<file path="src/rtl/alu_pkg.sv">
// alu_pkg: opcodes and enums shared by the 16-bit ALU and the mul/div sequencer.
//   ALU_*        ALU opcode encodings (3 bits)
//   seq_op_t     sequencer command (MUL / DIVU)
//   seq_state_t  sequencer control state
package alu_pkg;

  localparam int unsigned ALU_W    = 16;
  localparam int unsigned ALU_OP_W = 3;

  localparam logic [ALU_OP_W-1:0] ALU_NOT = 3'h0;
  localparam logic [ALU_OP_W-1:0] ALU_AND = 3'h1;
  localparam logic [ALU_OP_W-1:0] ALU_OR  = 3'h2;
  localparam logic [ALU_OP_W-1:0] ALU_XOR = 3'h3;
  localparam logic [ALU_OP_W-1:0] ALU_ADD = 3'h4;
  localparam logic [ALU_OP_W-1:0] ALU_SUB = 3'h5;
  localparam logic [ALU_OP_W-1:0] ALU_MOV = 3'h6;

  typedef enum logic {
    SEQ_MUL  = 1'b0,
    SEQ_DIVU = 1'b1
  } seq_op_t;

  typedef enum logic [1:0] {
    ST_IDLE = 2'd0,
    ST_RUN  = 2'd1,
    ST_DONE = 2'd2
  } seq_state_t;

endpackage

</file>
<file path="src/rtl/alu_seq.sv">
// alu_seq: multi-cycle unsigned multiply / divide sequencer driving the shared ALU.
// One iteration per RUN cycle: shift-add for MUL, restoring subtract for DIVU.
//
// Build option: define ALU_SEQ_DIV_EN to include the divide datapath. Without it
// an accepted DIVU completes immediately with resp_err = 1 and a zero result.
//
// Ports:
//   clk, reset_n          clock, async active-low reset
//   req_valid/req_ready   command handshake (req_ready high only in IDLE)
//   req_op, req_a, req_b  0 = MUL a*b, 1 = DIVU a/b
//   resp_valid/resp_ready result handshake, resp_* held until accepted
//   resp_hi, resp_lo      product[31:16]/[15:0] or remainder/quotient
//   resp_dbz, resp_err    divide by zero, unsupported op
//   busy                  high while iterating (parent muxes ALU inputs to us)
//   alu_a, alu_b, alu_op  ALU operand/opcode drive, decoded from registers only
//   alu_override(_en)     tied to 0
//   alu_agg, alu_C        ALU result and carry/borrow
module alu_seq
  import alu_pkg::*;
#(
  parameter int unsigned WIDTH = ALU_W  // only 16 is supported
) (
  input  logic                clk,
  input  logic                reset_n,
  input  logic                req_valid,
  output logic                req_ready,
  input  logic                req_op,
  input  logic [WIDTH-1:0]    req_a,
  input  logic [WIDTH-1:0]    req_b,
  output logic                resp_valid,
  input  logic                resp_ready,
  output logic [WIDTH-1:0]    resp_hi,
  output logic [WIDTH-1:0]    resp_lo,
  output logic                resp_dbz,
  output logic                resp_err,
  output logic                busy,
  output logic [WIDTH-1:0]    alu_a,
  output logic [WIDTH-1:0]    alu_b,
  output logic [ALU_OP_W-1:0] alu_op,
  output logic [WIDTH-1:0]    alu_override,
  output logic                alu_override_en,
  input  logic [WIDTH-1:0]    alu_agg,
  input  logic                alu_C
);

  localparam int unsigned CNT_W = $clog2(WIDTH);

  seq_state_t        state_q, state_d;
  seq_op_t           op_q, op_d;
  logic [WIDTH-1:0]  b_q, b_d;        // multiplicand / divisor
  logic [WIDTH-1:0]  hi_q, hi_d;      // product high / remainder
  logic [WIDTH-1:0]  lo_q, lo_d;      // multiplier-product low / quotient
  logic [CNT_W-1:0]  cnt_q, cnt_d;
  logic              dbz_q, dbz_d;
  logic              err_q, err_d;
  logic              req_ready_q, req_ready_d;
  logic              resp_valid_q, resp_valid_d;
  logic              busy_q, busy_d;

`ifdef ALU_SEQ_DIV_EN
  // Restoring-divide step: shifted partial remainder and its dropped 17th bit.
  // A set 17th bit means the remainder already exceeds any 16-bit divisor.
  logic [WIDTH-1:0] div_rs;
  logic             div_q;

  always_comb begin
    div_rs = {hi_q[WIDTH-2:0], lo_q[WIDTH-1]};
    div_q  = hi_q[WIDTH-1] | ~alu_C;
  end
`endif

  // ALU drive: idle operands and MOV outside RUN
  always_comb begin
    alu_op = ALU_MOV;
    alu_a  = '0;
    alu_b  = '0;
    if (state_q == ST_RUN) begin
      if (op_q == SEQ_MUL) begin
        alu_op = ALU_ADD;
        alu_a  = hi_q;
        alu_b  = lo_q[0] ? b_q : '0;
      end
`ifdef ALU_SEQ_DIV_EN
      else begin
        alu_op = ALU_SUB;
        alu_a  = div_rs;
        alu_b  = b_q;
      end
`endif
    end
  end

  // Next-state and datapath update
  always_comb begin
    state_d = state_q;
    op_d    = op_q;
    b_d     = b_q;
    hi_d    = hi_q;
    lo_d    = lo_q;
    cnt_d   = cnt_q;
    dbz_d   = dbz_q;
    err_d   = err_q;

    unique case (state_q)
      ST_IDLE: begin
        if (req_valid && req_ready_q) begin
          op_d  = seq_op_t'(req_op);
          b_d   = req_b;
          cnt_d = '0;
          dbz_d = 1'b0;
          err_d = 1'b0;
          if (seq_op_t'(req_op) == SEQ_MUL) begin
            hi_d    = '0;
            lo_d    = req_a;
            state_d = ST_RUN;
          end else begin
`ifdef ALU_SEQ_DIV_EN
            if (req_b == '0) begin
              hi_d    = req_a;
              lo_d    = '1;
              dbz_d   = 1'b1;
              state_d = ST_DONE;
            end else begin
              hi_d    = '0;
              lo_d    = req_a;
              state_d = ST_RUN;
            end
`else
            hi_d    = '0;
            lo_d    = '0;
            err_d   = 1'b1;
            state_d = ST_DONE;
`endif
          end
        end
      end

      ST_RUN: begin
        if (op_q == SEQ_MUL) begin
          // 33-bit {carry, sum, multiplier} shifted right by one
          {hi_d, lo_d} = {alu_C, alu_agg, lo_q[WIDTH-1:1]};
        end
`ifdef ALU_SEQ_DIV_EN
        else begin
          hi_d = div_q ? alu_agg : div_rs;
          lo_d = {lo_q[WIDTH-2:0], div_q};
        end
`endif
        cnt_d = cnt_q + CNT_W'(1);
        if (cnt_q == CNT_W'(WIDTH - 1)) begin
          state_d = ST_DONE;
        end
      end

      ST_DONE: begin
        if (resp_ready) begin
          dbz_d   = 1'b0;
          err_d   = 1'b0;
          state_d = ST_IDLE;
        end
      end

      default: begin
        state_d = ST_IDLE;
      end
    endcase
  end

  // Handshake/status flags track the next state so they are registered outputs
  always_comb begin
    req_ready_d  = (state_d == ST_IDLE);
    resp_valid_d = (state_d == ST_DONE);
    busy_d       = (state_d == ST_RUN);
  end

  // State and datapath registers
  always_ff @(posedge clk or negedge reset_n) begin
    if (!reset_n) begin
      state_q      <= ST_IDLE;
      op_q         <= SEQ_MUL;
      b_q          <= '0;
      hi_q         <= '0;
      lo_q         <= '0;
      cnt_q        <= '0;
      dbz_q        <= 1'b0;
      err_q        <= 1'b0;
      req_ready_q  <= 1'b0;
      resp_valid_q <= 1'b0;
      busy_q       <= 1'b0;
    end else begin
      state_q      <= state_d;
      op_q         <= op_d;
      b_q          <= b_d;
      hi_q         <= hi_d;
      lo_q         <= lo_d;
      cnt_q        <= cnt_d;
      dbz_q        <= dbz_d;
      err_q        <= err_d;
      req_ready_q  <= req_ready_d;
      resp_valid_q <= resp_valid_d;
      busy_q       <= busy_d;
    end
  end

  assign req_ready       = req_ready_q;
  assign resp_valid      = resp_valid_q;
  assign busy            = busy_q;
  assign resp_hi         = hi_q;
  assign resp_lo         = lo_q;
  assign resp_dbz        = dbz_q;
  assign resp_err        = err_q;
  assign alu_override    = '0;
  assign alu_override_en = 1'b0;

endmodule

</file>
<file path="config.mk">
export PLATFORM = asap7
export DESIGN_NAME = alu_seq
export DESIGN_NICKNAME = d
export VERILOG_FILES = /design/src/rtl/alu_pkg.sv /design/src/rtl/alu_seq.sv
export SDC_FILE = /design/constraint.sdc
export NUM_CORES = 1
export LEC_CHECK = 0
export BUFFER_PORTS_ARGS = -buffer_cell BUFx2_ASAP7_75t_R
export CAP_MARGIN = 15
export CELL_PAD_IN_SITES_DETAIL_PLACEMENT = 1
export CELL_PAD_IN_SITES_GLOBAL_PLACEMENT = 2
export CORE_ASPECT_RATIO = 1.25
export CORE_MARGIN = 1
export CORE_UTILIZATION = 30
export CORNER = BC
export DETAILED_ROUTE_END_ITERATION = 8
export HOLD_SLACK_MARGIN = 12.0
export PLACE_DENSITY = 0.86
export REMOVE_ABC_BUFFERS = 1
export SLEW_MARGIN = 10
export SYNTH_ARGS = -nofsm -noshare
export SYNTH_HDL_FRONTEND = slang
export SYNTH_SLANG_ARGS = --single-unit
</file>
<file path="constraint.sdc">
# times in ps, capacitances in fF
create_clock -name clk -period 192 [get_ports clk]
set_input_delay 28.8 -clock clk [delete_from_list [all_inputs] [get_ports clk]]
set_output_delay 28.8 -clock clk [all_outputs]
set_load 3 [all_outputs]
</file>
**Word level (Yosys, flattened, before mapping)**

Index checks and enable logic that the tools add are counted.

- Add/subtract/negate cells: 1
- Equality and inequality tests: 8
- Mux-type cells: 27
- Reductions and logical operators: 9

Operator list:

| kind | count |
|---|---|
| 2-to-1 mux 16 bit | 10 |
| case mux 16 bit (2 select lines) | 2 |
| 2-to-1 mux 2 bit | 6 |
| case mux 4 bit (2 select lines) | 1 |
| inequality test 2 bit (second input constant) | 3 |
| case mux 2 bit (3 select lines) | 1 |
| AND reduction 3 bit | 2 |
| adder 4 x 1 -> 4 bit (second input constant) | 1 |
| equality test 2 x 1 -> 1 bit (second input constant) | 2 |
| equality test 2 bit (second input constant) | 2 |
| equality test 4 bit (second input constant) | 1 |
| logical NOT 2 bit | 2 |
| 2-to-1 mux 1 bit | 4 |
| 2-to-1 mux 4 bit | 1 |
| case mux 1 bit (2 select lines) | 2 |
| AND reduction 2 bit | 2 |
| nonzero test 2 bit | 2 |
| logical AND 1 bit | 1 |

- Register bits: 60
- Input port bits: 54
- Logic and storage cells: 56

**Longest topological paths before layout**

Gate-level depths: netlist of run 1.

- Word-level depth: 4
- Gate-level depth with buffers: 7

**Worst setup path before layout of run 1**

No wires, ideal clock.

- Path kind: reg2out
- From: register, netlist name busy
- To: output alu_b[10]
- Arrival time: 159.2 ps
- Required time: 163.2 ps
- Slack: 4.0 ps
- Cell stages (with the launch flop): 7
- Cells stage by stage: DFFASRHQNx1 > INVx1 > NAND2x1 > OR3x1 > BUFx3 > BUFx3 > NOR2x1

RTL lines:

| what | line | text |
|---|---|---|
| end, declared | alu_seq.sv:38 | `output logic [WIDTH-1:0] alu_b,` |

==> results of run 1 <==
==> tightest hold or removal path, cell delays in order <==
cell and delay, ps:
BUFx2 11, BUFx2 13, OA211x2 21
==> layout by cell type, fill, tap and decap left out, types with 4 or more instances in the layout <==
master / instances
AND3x1: 19
OAI21x1: 4
TIELOx1: 19
BUFx2: 157
BUFx3: 43
BUFx4: 10
AO221x1: 16
INVx1: 40
OA21x2: 18
BUFx12f: 4
NOR2x2: 8
AO32x1: 16
BUFx8: 4
DFFASRHQNx1: 57
TIEHIx1: 58
OA211x2: 17
AND2x4: 6
AO21x1: 19
NOR2x1: 26
BUFx6f: 24
==> routing by layer <==
layer / vias to the layer above / GRT usage [%] / routed length [um]
M3: 271 / 17.5 / 745
M1: 1533 / - / -
M4: 79 / 2.67 / 110
M6: 0 / 0 / 0
M7: - / 0 / 0
M5: 0 / 3.49 / 78
M2: 2240 / 15.2 / 479
==> through the flow <==
step / setup slack (ps) / instance area, sq um / power (W)
3_5_place_dp: 9.37 / 57.3 / 0.00225
2_1_floorplan: -111 / 43.9 / 0.00185
5_1_grt: -36.7 / 70.2 / 0.00313
6_report: -30.5 / 70.2 / 0.00303
3_3_place_gp: 11.8 / 57.3 / 0.00223
4_1_cts: -25.6 / 66.6 / 0.00285
==> state kept, by name, summed over array words and instances (netlist names) <==
signal and count:
cnt_q 4, resp_hi 16, resp_err 1, resp_valid 1, resp_lo 16, op_q 1
b_q 16, req_ready 1, busy 1
==> worst paths after layout <==
kind,startpoint,depth (start not counted),to
max in group asynchronous,reset_n,4,req_ready
hold / removal,req_op,3,req_ready
min in group asynchronous,reset_n,4,resp_lo[9]
setup reg to reg,busy,9,b_q[13]
hold reg to reg,resp_hi[9],2,resp_hi[9]
setup / recovery,busy,6,alu_b[0]
==> logic make-up after synthesis <==
group,after synthesis,share of synthesized area [%]
compound gates,93,23.7
buf+inv,88,12.6
other cells,2,0.197
flops,57,48.7
simple gates,72,14.7
==> area by class of cell <==
type	instances	area share, %
Clock buffer	16	3.07
Inverter	42	2.70
Multi-Input combinational cell	168	25.8
Sequential cell	57	30.8
Tap cell	100	4.15
Tie cell	77	4.80
Timing Repair Buffer	231	28.7
==> what timing repair did <==
item,in CTS,in global routing
hold endpoints to repair,55,0
gates cloned,3,6
pin swaps,3,26
gates resized for setup,51,51
endpoints found under the setup margin,34,83
hold buffers,69,0
setup buffers,9,12
==> where the power goes <==
part	total, W	switching [W]	internal (W)
logic	0.00171	0.000864	0.000850
clock network	0.000444	0.000164	0.000280
registers	0.000870	0.000140	0.000730
total	0.00303	0.00117	0.00186
==> impl_metrics.toml, run 1 <==
[clock_network]
tritoncts.num_buffers = 9
cts_tree = "built"
cts_buffer_depth = 2
root_buffer = "BUFx4"
clkTransAtPathRegs_ps = 15
cts_num_sinks = 57
htree_num_levels = 3
insertion_delay_ps = 46

[sta]
min_period_over_period_pct = 116
timing.final.crit_period_ps = 223
slew_viol_final = 0
relSlewSlack_pct = 72.3
tns_ps = -1118
skew_ps = 2.83
max_clock_freq_ghz = 4.49
worst_slew_pin_slew_ps = 88.6
holdWs_ps = 16.7
finalHoldViolations = 0
rsz0062_at_grt = "true"
setup_violations = 66
setup_ws_ps = -30.5

[route]
drc_errors = 0
dr.pass1.iters = 4
detail-route-antenna-nets = 0
dr.first_iter.drc_count = 123
routed_via_density = 5.97
num_vias = 4123
drt-total-wl_mm = 1.41
wl_per_cell_um = 2.05

[yosys]
async_flop_share_pct = 100
yosysWarnings = 1
synthTopCellsByArea = "DFFASRHQNx1, NOR2x1, BUFx2, AO221x1, OA211x2"
yosysMostFrequentCell = "DFFASRHQNx1"
synth_area_sq_um = 44.3
syn_inst = 312
avgSynthCellArea_sq_um = 0.142
ys_seq_area_share_pct = 48.7
ys_ff_latch = 57
yosysUniqueCellTypes = 28
synth_common_cells = "DFFASRHQNx1, INVx1, BUFx2, NOR2x1"
synth_ff_type = "DFFASRHQNx1"
synth_largest_area_cell = "DFFASRHQNx1"
synth.top_cell.area_share_pct = 48.7

[floorplanning]
die_w_um = 12.9
fp.dieH_um = 15.6
design.core.area_sq_um = 146
dieArea_sq_um = 201
io_pins = 143
initial_core_util_pct = 30.4
rows = 50

[worst_setup_path]
setup.worst_path.start_class = "register"
critPathBufInv = 3
crit_fanout = 8
path_class = "register to output port"
required_ps = 163
path_delay_family = "buffers and inverters"
cp.arrival_ps = 194
path_cells = "INVx2, NAND2x1, OR3x1, BUFx6f, NOR2x2, BUFx6f"
worst-r2r-setup-slack_ps = -16
cpMostUsedCell = "BUFx6f"
crit_path_max_incr_delay_ps = 47
worstSetupEndpointType = "output port"
cp_slowest_cell = "DFFASRHQNx1"

[run]
maxCapViolations = 0

[global_route]
grt_start_max_net_pins = 25
grt_pass1_wl_mm = 2.04
grt_pass1_vias = 4100
grt_usage_pct = 8.00
overflow = 0

[cells_and_area]
syn_to_final_growth_pct = 58.4
nNetsFinal = 640
fin_util_pct = 48.2
stdcell_count = 691
seqCellArea_sq_um = 21.6
diodes = 0
nFillCells = 1021
multi_input_area_sq_um = 18.2
drive_gt1_share_pct = 51.6

[power]
ir_drop_mv = 9.45
power_density_nw_per_um2 = 43100
leakage_nw = 37.6

[status]
run_status = "finished with violations"
violations = "negative setup slack"

[hold_path]
hp-class = "input port to register"

[placed_design]
dpl.hpwl_um = 877
io_buffers = 122
placedCellCount = 578
gp_congestion = 0.519
(Power assumes the default switching activity.)
==> inputs of run 2 (changes only) <==
--- a/config.mk
+++ b/config.mk
@@ -5,6 +5,7 @@
 export SDC_FILE = /design/constraint.sdc
 export NUM_CORES = 1
 export LEC_CHECK = 0
+export ABC_AREA = 1
 export BUFFER_PORTS_ARGS = -buffer_cell BUFx2_ASAP7_75t_R
 export CAP_MARGIN = 15
 export CELL_PAD_IN_SITES_DETAIL_PLACEMENT = 1
@@ -17,7 +18,6 @@
 export HOLD_SLACK_MARGIN = 12.0
 export PLACE_DENSITY = 0.86
 export REMOVE_ABC_BUFFERS = 1
-export SLEW_MARGIN = 10
 export SYNTH_ARGS = -nofsm -noshare
 export SYNTH_HDL_FRONTEND = slang
 export SYNTH_SLANG_ARGS = --single-unit
==> run 2 against run 1 <==
The run still ends with negative setup slack unresolved. Critical path type unchanged. Combinational power increased by 18%. Synthesized cell count increased by 17%. Cell count rose by 11%.
==> impl_metrics.toml, run 2 <==
[sta]
tns_ps = -670
max_clock_freq_ghz = 4.58
holdWs_ps = 18.4
min_period_over_period_pct = 114
slew_viol_final = 0
setup_violations = 34
relSlewSlack_pct = 67.1
finalHoldViolations = 0
rsz0062_at_grt = "true"
timing.final.crit_period_ps = 218
skew_ps = 3.08
worst_slew_pin_slew_ps = 105
setup_ws_ps = -26.4

[cells_and_area]
final_common_cell = "BUFx2"
nFillCells = 1128
diodes = 0
multi_input_area_sq_um = 21.1
design_area_sq_um = 74.6
drive_gt1_share_pct = 45.0
syn_to_final_growth_pct = 58.0
seqCellArea_sq_um = 21.6
nNetsFinal = 713
fin_util_pct = 48.5
final_cell_mix = "BUFx2, INVx1, TIEHIx1"

[worst_setup_path]
crit_end = "alu_a[11]"
r2r_cells = 8
critPathBufInv = 3
worst-r2r-setup-slack_ps = -0.06
setup.worst_path.start_class = "register"
worstReg2RegEnd = "resp_lo[3]"
path_class = "register to output port"
r2r-start = "resp_valid"
cp.arrival_ps = 190
startpoint = "busy"
cpMostUsedCell = "BUFx3"
cp_slowest_cell = "DFFASRHQNx1"
path_delay_family = "buffers and inverters"
crit_fanout = 7
required_ps = 163
path_depth = 6
path_cells = "BUFx3, NOR2x2, NAND2x2, BUFx6f, NOR2x1, BUFx3"
worstSetupEndpointType = "output port"
crit_path_max_incr_delay_ps = 44

[global_route]
grt_pass1_vias = 4314
grt_start_max_net_pins = 35
grt_usage_pct = 7.65
grt_pass1_wl_mm = 2.09
overflow = 0

[power]
ir_drop_mv = 13.6
leakage_nw = 38.1
power_density_nw_per_um2 = 44900

[yosys]
avgSynthCellArea_sq_um = 0.129
yosysUniqueCellTypes = 23
synthTopCellsByArea = "DFFASRHQNx1, NAND2x1, NOR2x1, INVx1, OAI22x1"
synth_largest_area_cell = "DFFASRHQNx1"
async_flop_share_pct = 100
syn_inst = 365
ys_ff_latch = 57
synth.top_cell.area_share_pct = 45.7
ys_seq_area_share_pct = 45.7
synth_common_cells = "INVx1, NAND2x1, DFFASRHQNx1"
synth_area_sq_um = 47.3
synth_ff_type = "DFFASRHQNx1"
yosysWarnings = 1
yosysMostFrequentCell = "INVx1"

[route]
dr.first_iter.drc_count = 35
dr.pass1.iters = 4
detail-route-antenna-nets = 0
num_vias = 4120
drt-total-wl_mm = 1.31
drc_errors = 0
dr_wl_m4_um = 111
m2Wirelength_um = 461
routed_via_density = 5.38
wl_m3_um = 667
wl_per_cell_um = 1.71

[floorplanning]
die_w_um = 13.2
dieArea_sq_um = 212
initial_core_util_pct = 30.7
fp.dieH_um = 16.0
io_pins = 143
design.core.area_sq_um = 154
rows = 51

[placed_design]
pre_cts_slack_ps = -4.27
dpl.hpwl_um = 854
io_buffers = 122
gp_congestion = 0.497
postPlaceCellArea_sq_um = 60.9

[clock_network]
root_buffer = "BUFx4"
insertion_delay_ps = 46
cts_buffer_depth = 2
htree_num_levels = 3
tritoncts.num_buffers = 9
clkTransAtPathRegs_ps = 15
cts_tree = "built"
cts_num_sinks = 57

[status]
run_status = "finished with violations"
violations = "negative setup slack"

[hold_path]
hp-class = "input port to register"

[run]
maxCapViolations = 0
[run 2: changes by cell type in the layout (fill, tap and decap cells not counted), sizes merged, moves of 16 or more]
| cell | before | now |
|---|---|---|
| AO221 | 16 | 0 |
| AO32 | 16 | 0 |
| INV | 42 | 75 |
| NAND2 | 4 | 61 |
| OA21 | 18 | 2 |
| OA211 | 17 | 0 |
| OAI22 | 1 | 20 |
[run 2: where the power goes]
part | internal, W | total [W] | switching [W]
Sequential | 0.000723 | 0.000936 | 0.000213
Clock | 0.000231 | 0.000392 | 0.000161
Combinational | 0.000878 | 0.00202 | 0.00115
[run 2: worst min path at each step]
| stage | startpoint | to | slack (ps) | cells after the start |
|---|---|---|---|---|
| floorplan | reset_n | b_q[0] | 12 | 0 |
| global placement | reset_n | cnt_q[0] | 39 | 1 |
| detailed placement | reset_n | cnt_q[3] | 39 | 1 |
| CTS | alu_agg[8] | resp_hi[7] | 16 | 5 |
| global route | req_b[1] | b_q[1] | 16 | 4 |
| finish | alu_agg[10] | resp_hi[9] | 18 | 5 |
[run 2: cell type report]
type                            count  area share, %
Inverter                           74           4.47
Multi-Input combinational cell    198           28.3
Clock buffer                       15           2.44
Clock inverter                      1         0.0977
Sequential cell                    57           28.9
Tie cell                           77           4.51
Tap cell                          102           3.98
Timing Repair Buffer              242           27.3
[run 2: cell families after synthesis]
family	Yosys count	share of synthesized area, %
flip-flops	57	45.7
buffers and inverters	110	12.8
AND/OR/NAND/NOR	121	23.4
XOR/XNOR	2	0.679
other	2	0.185
AO/OA/AOI/OAI	73	17.2
[run 2: routing by layer]
| layer | global-route usage (%) | part of all wire (%) | vias up |
|---|---|---|---|
| M1 | - | - | 1610 |
| M2 | 14.4 | 35 | 2198 |
| M3 | 16.6 | 51 | 243 |
| M4 | 3.13 | 8.5 | 69 |
| M5 | 3.04 | 5.3 | 0 |
| M6 | 0 | 0 | 0 |
| M7 | 0 | 0 | - |
[run 2: timing repair]
action | CTS | global route
hold buffers | 87 | 0
endpoints found under the setup margin | 50 | 81
setup buffers | 15 | 8
pin swaps | 12 | 16
resized for setup | 63 | 29
endpoints found under the hold margin | 68 | 0
cloned | 6 | 0
[run 2: tightest hold or removal path, stage by stage]
cell     delay [ps]
BUFx2            11
BUFx2            12
BUFx2            12
INVx1             6
OAI22x1           6
[run 2: per-stage QoR]
step,std cells,power [W]
after floorplan,404,0.00215
final,766,0.00335
after global routing,766,0.00349
after global placement,638,0.00253
after CTS,761,0.00329
after detailed placement,638,0.00256
==> inputs of run 3 (changes only) <==
--- a/config.mk
+++ b/config.mk
@@ -12,12 +12,13 @@
 export CELL_PAD_IN_SITES_GLOBAL_PLACEMENT = 2
 export CORE_ASPECT_RATIO = 1.25
 export CORE_MARGIN = 1
-export CORE_UTILIZATION = 30
+export CORE_UTILIZATION = 31
 export CORNER = BC
 export DETAILED_ROUTE_END_ITERATION = 8
 export HOLD_SLACK_MARGIN = 12.0
-export PLACE_DENSITY = 0.86
+export PLACE_DENSITY = 0.89
 export REMOVE_ABC_BUFFERS = 1
+export SKIP_CTS_REPAIR_TIMING = 1
 export SYNTH_ARGS = -nofsm -noshare
 export SYNTH_HDL_FRONTEND = slang
 export SYNTH_SLANG_ARGS = --single-unit
==> run 3 against run 2 <==
The flow still finishes with violations (negative setup slack). Sequential power down 2%. Via count down 2.5%. Hold slack worse by 5.7 ps. Die area down 2.8%. Combinational power down 9%. Largest cell class unchanged. Fmax down 0.96%. Core utilization down 0.54 points. Critical path type unchanged. Sequential cell count unchanged. Setup slack worse by 2.1 ps.
==> impl_metrics.toml, run 3 (same netlist as run 2, synthesis figures left out) <==
[worst_setup_path]
critPathBufInv = 3
setup.worst_path.start_class = "register"
crit_path_max_incr_delay_ps = 61
worstSetupEndpointType = "output port"
path_delay_family = "flip-flops"
worstReg2RegEnd = "resp_hi[0]"
cp_slowest_cell = "DFFASRHQNx1"
path_cells = "INVx3, NAND2x2, NOR2x2, BUFx6f, AND3x1, BUFx3"
crit_fanout = 8
required_ps = 163
worst-r2r-setup-slack_ps = -3
path_class = "register to output port"
r2r-start = "busy"
cp.arrival_ps = 192
r2r_cells = 6

[cells_and_area]
syn_to_final_growth_pct = 50.9
multi_input_area_sq_um = 19.5
nFillCells = 1091
final_common_cell = "BUFx2"
seqCellArea_sq_um = 21.6
diodes = 0
drive_gt1_share_pct = 40.9
nNetsFinal = 706
final_cell_mix = "BUFx2, INVx1, NAND2x1, TIEHIx1, DFFASRHQNx1"
stdcell_count = 757

[sta]
setup_violations = 40
setup_ws_ps = -28.6
relSlewSlack_pct = 65.6
rsz0062_at_grt = "true"
slew_viol_final = 0
timing.final.crit_period_ps = 221
skew_ps = 2.70
worst_slew_pin_slew_ps = 110
finalHoldViolations = 0
min_period_over_period_pct = 115
max_clock_freq_ghz = 4.53

[route]
num_vias = 4018
drc_errors = 0
dr.first_iter.drc_count = 47
routed_via_density = 5.31
dr.pass1.iters = 2
detail-route-antenna-nets = 0
drt-total-wl_mm = 1.25
wl_per_cell_um = 1.65

[clock_network]
cts_tree = "built"
root_buffer = "BUFx4"
clkTransAtPathRegs_ps = 16
cts_buffer_depth = 2
insertion_delay_ps = 46
tritoncts.num_buffers = 9
cts_num_sinks = 57
htree_num_levels = 3

[global_route]
grt_pass1_vias = 3744
grt_start_max_net_pins = 35
grt_usage_pct = 6.72
overflow = 0
grt_pass1_wl_mm = 1.79

[floorplanning]
die_w_um = 13.0
fp.dieH_um = 15.8
io_pins = 143
rows = 50
initial_core_util_pct = 31.8
dieArea_sq_um = 206
design.core.area_sq_um = 149

[power]
power_w = 0.00315
ir_drop_mv = 13.3
leakage_nw = 34.8
power_density_nw_per_um2 = 44200

[placed_design]
placedCellCount = 641
dpl.hpwl_um = 882
gp_congestion = 0.523
io_buffers = 122

[run]
maxCapViolations = 0

[status]
violations = "negative setup slack"
run_status = "finished with violations"

[hold_path]
hp-class = "input port to async pin"
[run 3: changes by cell type in the layout (fill, tap and decap cells not counted), moves of 7 or more]
| cell | before | now |
|---|---|---|
| NOR2x1 | 22 | 37 |
| BUFx3 | 38 | 55 |
| BUFx6f | 23 | 5 |
| NAND2x1 | 51 | 58 |
| NAND2x2 | 10 | 3 |
| NOR2x2 | 21 | 4 |
[run 3: layout make-up]
cell class / count / area share (%)
timing repair buffer: 237 / 26.2
tie: 77 / 4.72
tap: 100 / 4.09
clock inverter: 3 / 0.327
multi-input combinational: 196 / 27.4
sequential: 57 / 30.3
inverter: 74 / 4.64
clock buffer: 13 / 2.37
[run 3: worst max path at each step]
stage,startpoint,endpoint,slack [ps],cells past startpoint
final,busy,alu_b[2],-29,6
after global placement,busy,alu_b[9],12,6
after floorplan,resp_valid,resp_hi[0],-101,5
after detailed placement,busy,alu_b[15],9,6
after CTS,busy,alu_b[15],-42,6
after global routing,busy,alu_b[6],-37,6
[run 3: stage by stage]
| step | util [%] | hold slack (ps) | setup TNS, ps | worst slack [ps] | cell area (sq um) |
|---|---|---|---|---|---|
| after detailed placement | 41.1 | 41.7 | 0 | 9.32 | 61.1 |
| after CTS | 42.4 | -7.63 | -1251 | -42.1 | 63.0 |
| after global routing | 48.0 | 13.0 | -1190 | -37.4 | 71.3 |
| after floorplan | - | 11.9 | -3976 | -101 | 47.8 |
| final | 48.0 | 12.7 | -847 | -28.6 | 71.3 |
| after global placement | 41.1 | 41.4 | 0 | 12.3 | 61.1 |
[run 3: where the power goes]
group	total (W)	switching (W)	internal (W)
Sequential	0.000920	0.000197	0.000723
Combinational	0.00183	0.00104	0.000781
Clock	0.000406	0.000175	0.000231
[run 3: worst reg2reg max path: stages (launching register included)]
cell and delay [ps]:
DFFASRHQNx1 61, BUFx3 23, NAND2x1 13, INVx1 10
NAND2x1 20, NAND2x2 29, OAI22x1 24
[run 3: routing by layer]
| layer | up-vias | track usage, % | wire [um] |
|---|---|---|---|
| M6 | 0 | 0 | 0 |
| M4 | 74 | 3.24 | 115 |
| M2 | 2119 | 13.6 | 441 |
| M7 | - | 0 | 0 |
| M1 | 1594 | - | - |
| M3 | 231 | 13.0 | 622 |
| M5 | 0 | 3.30 | 71 |
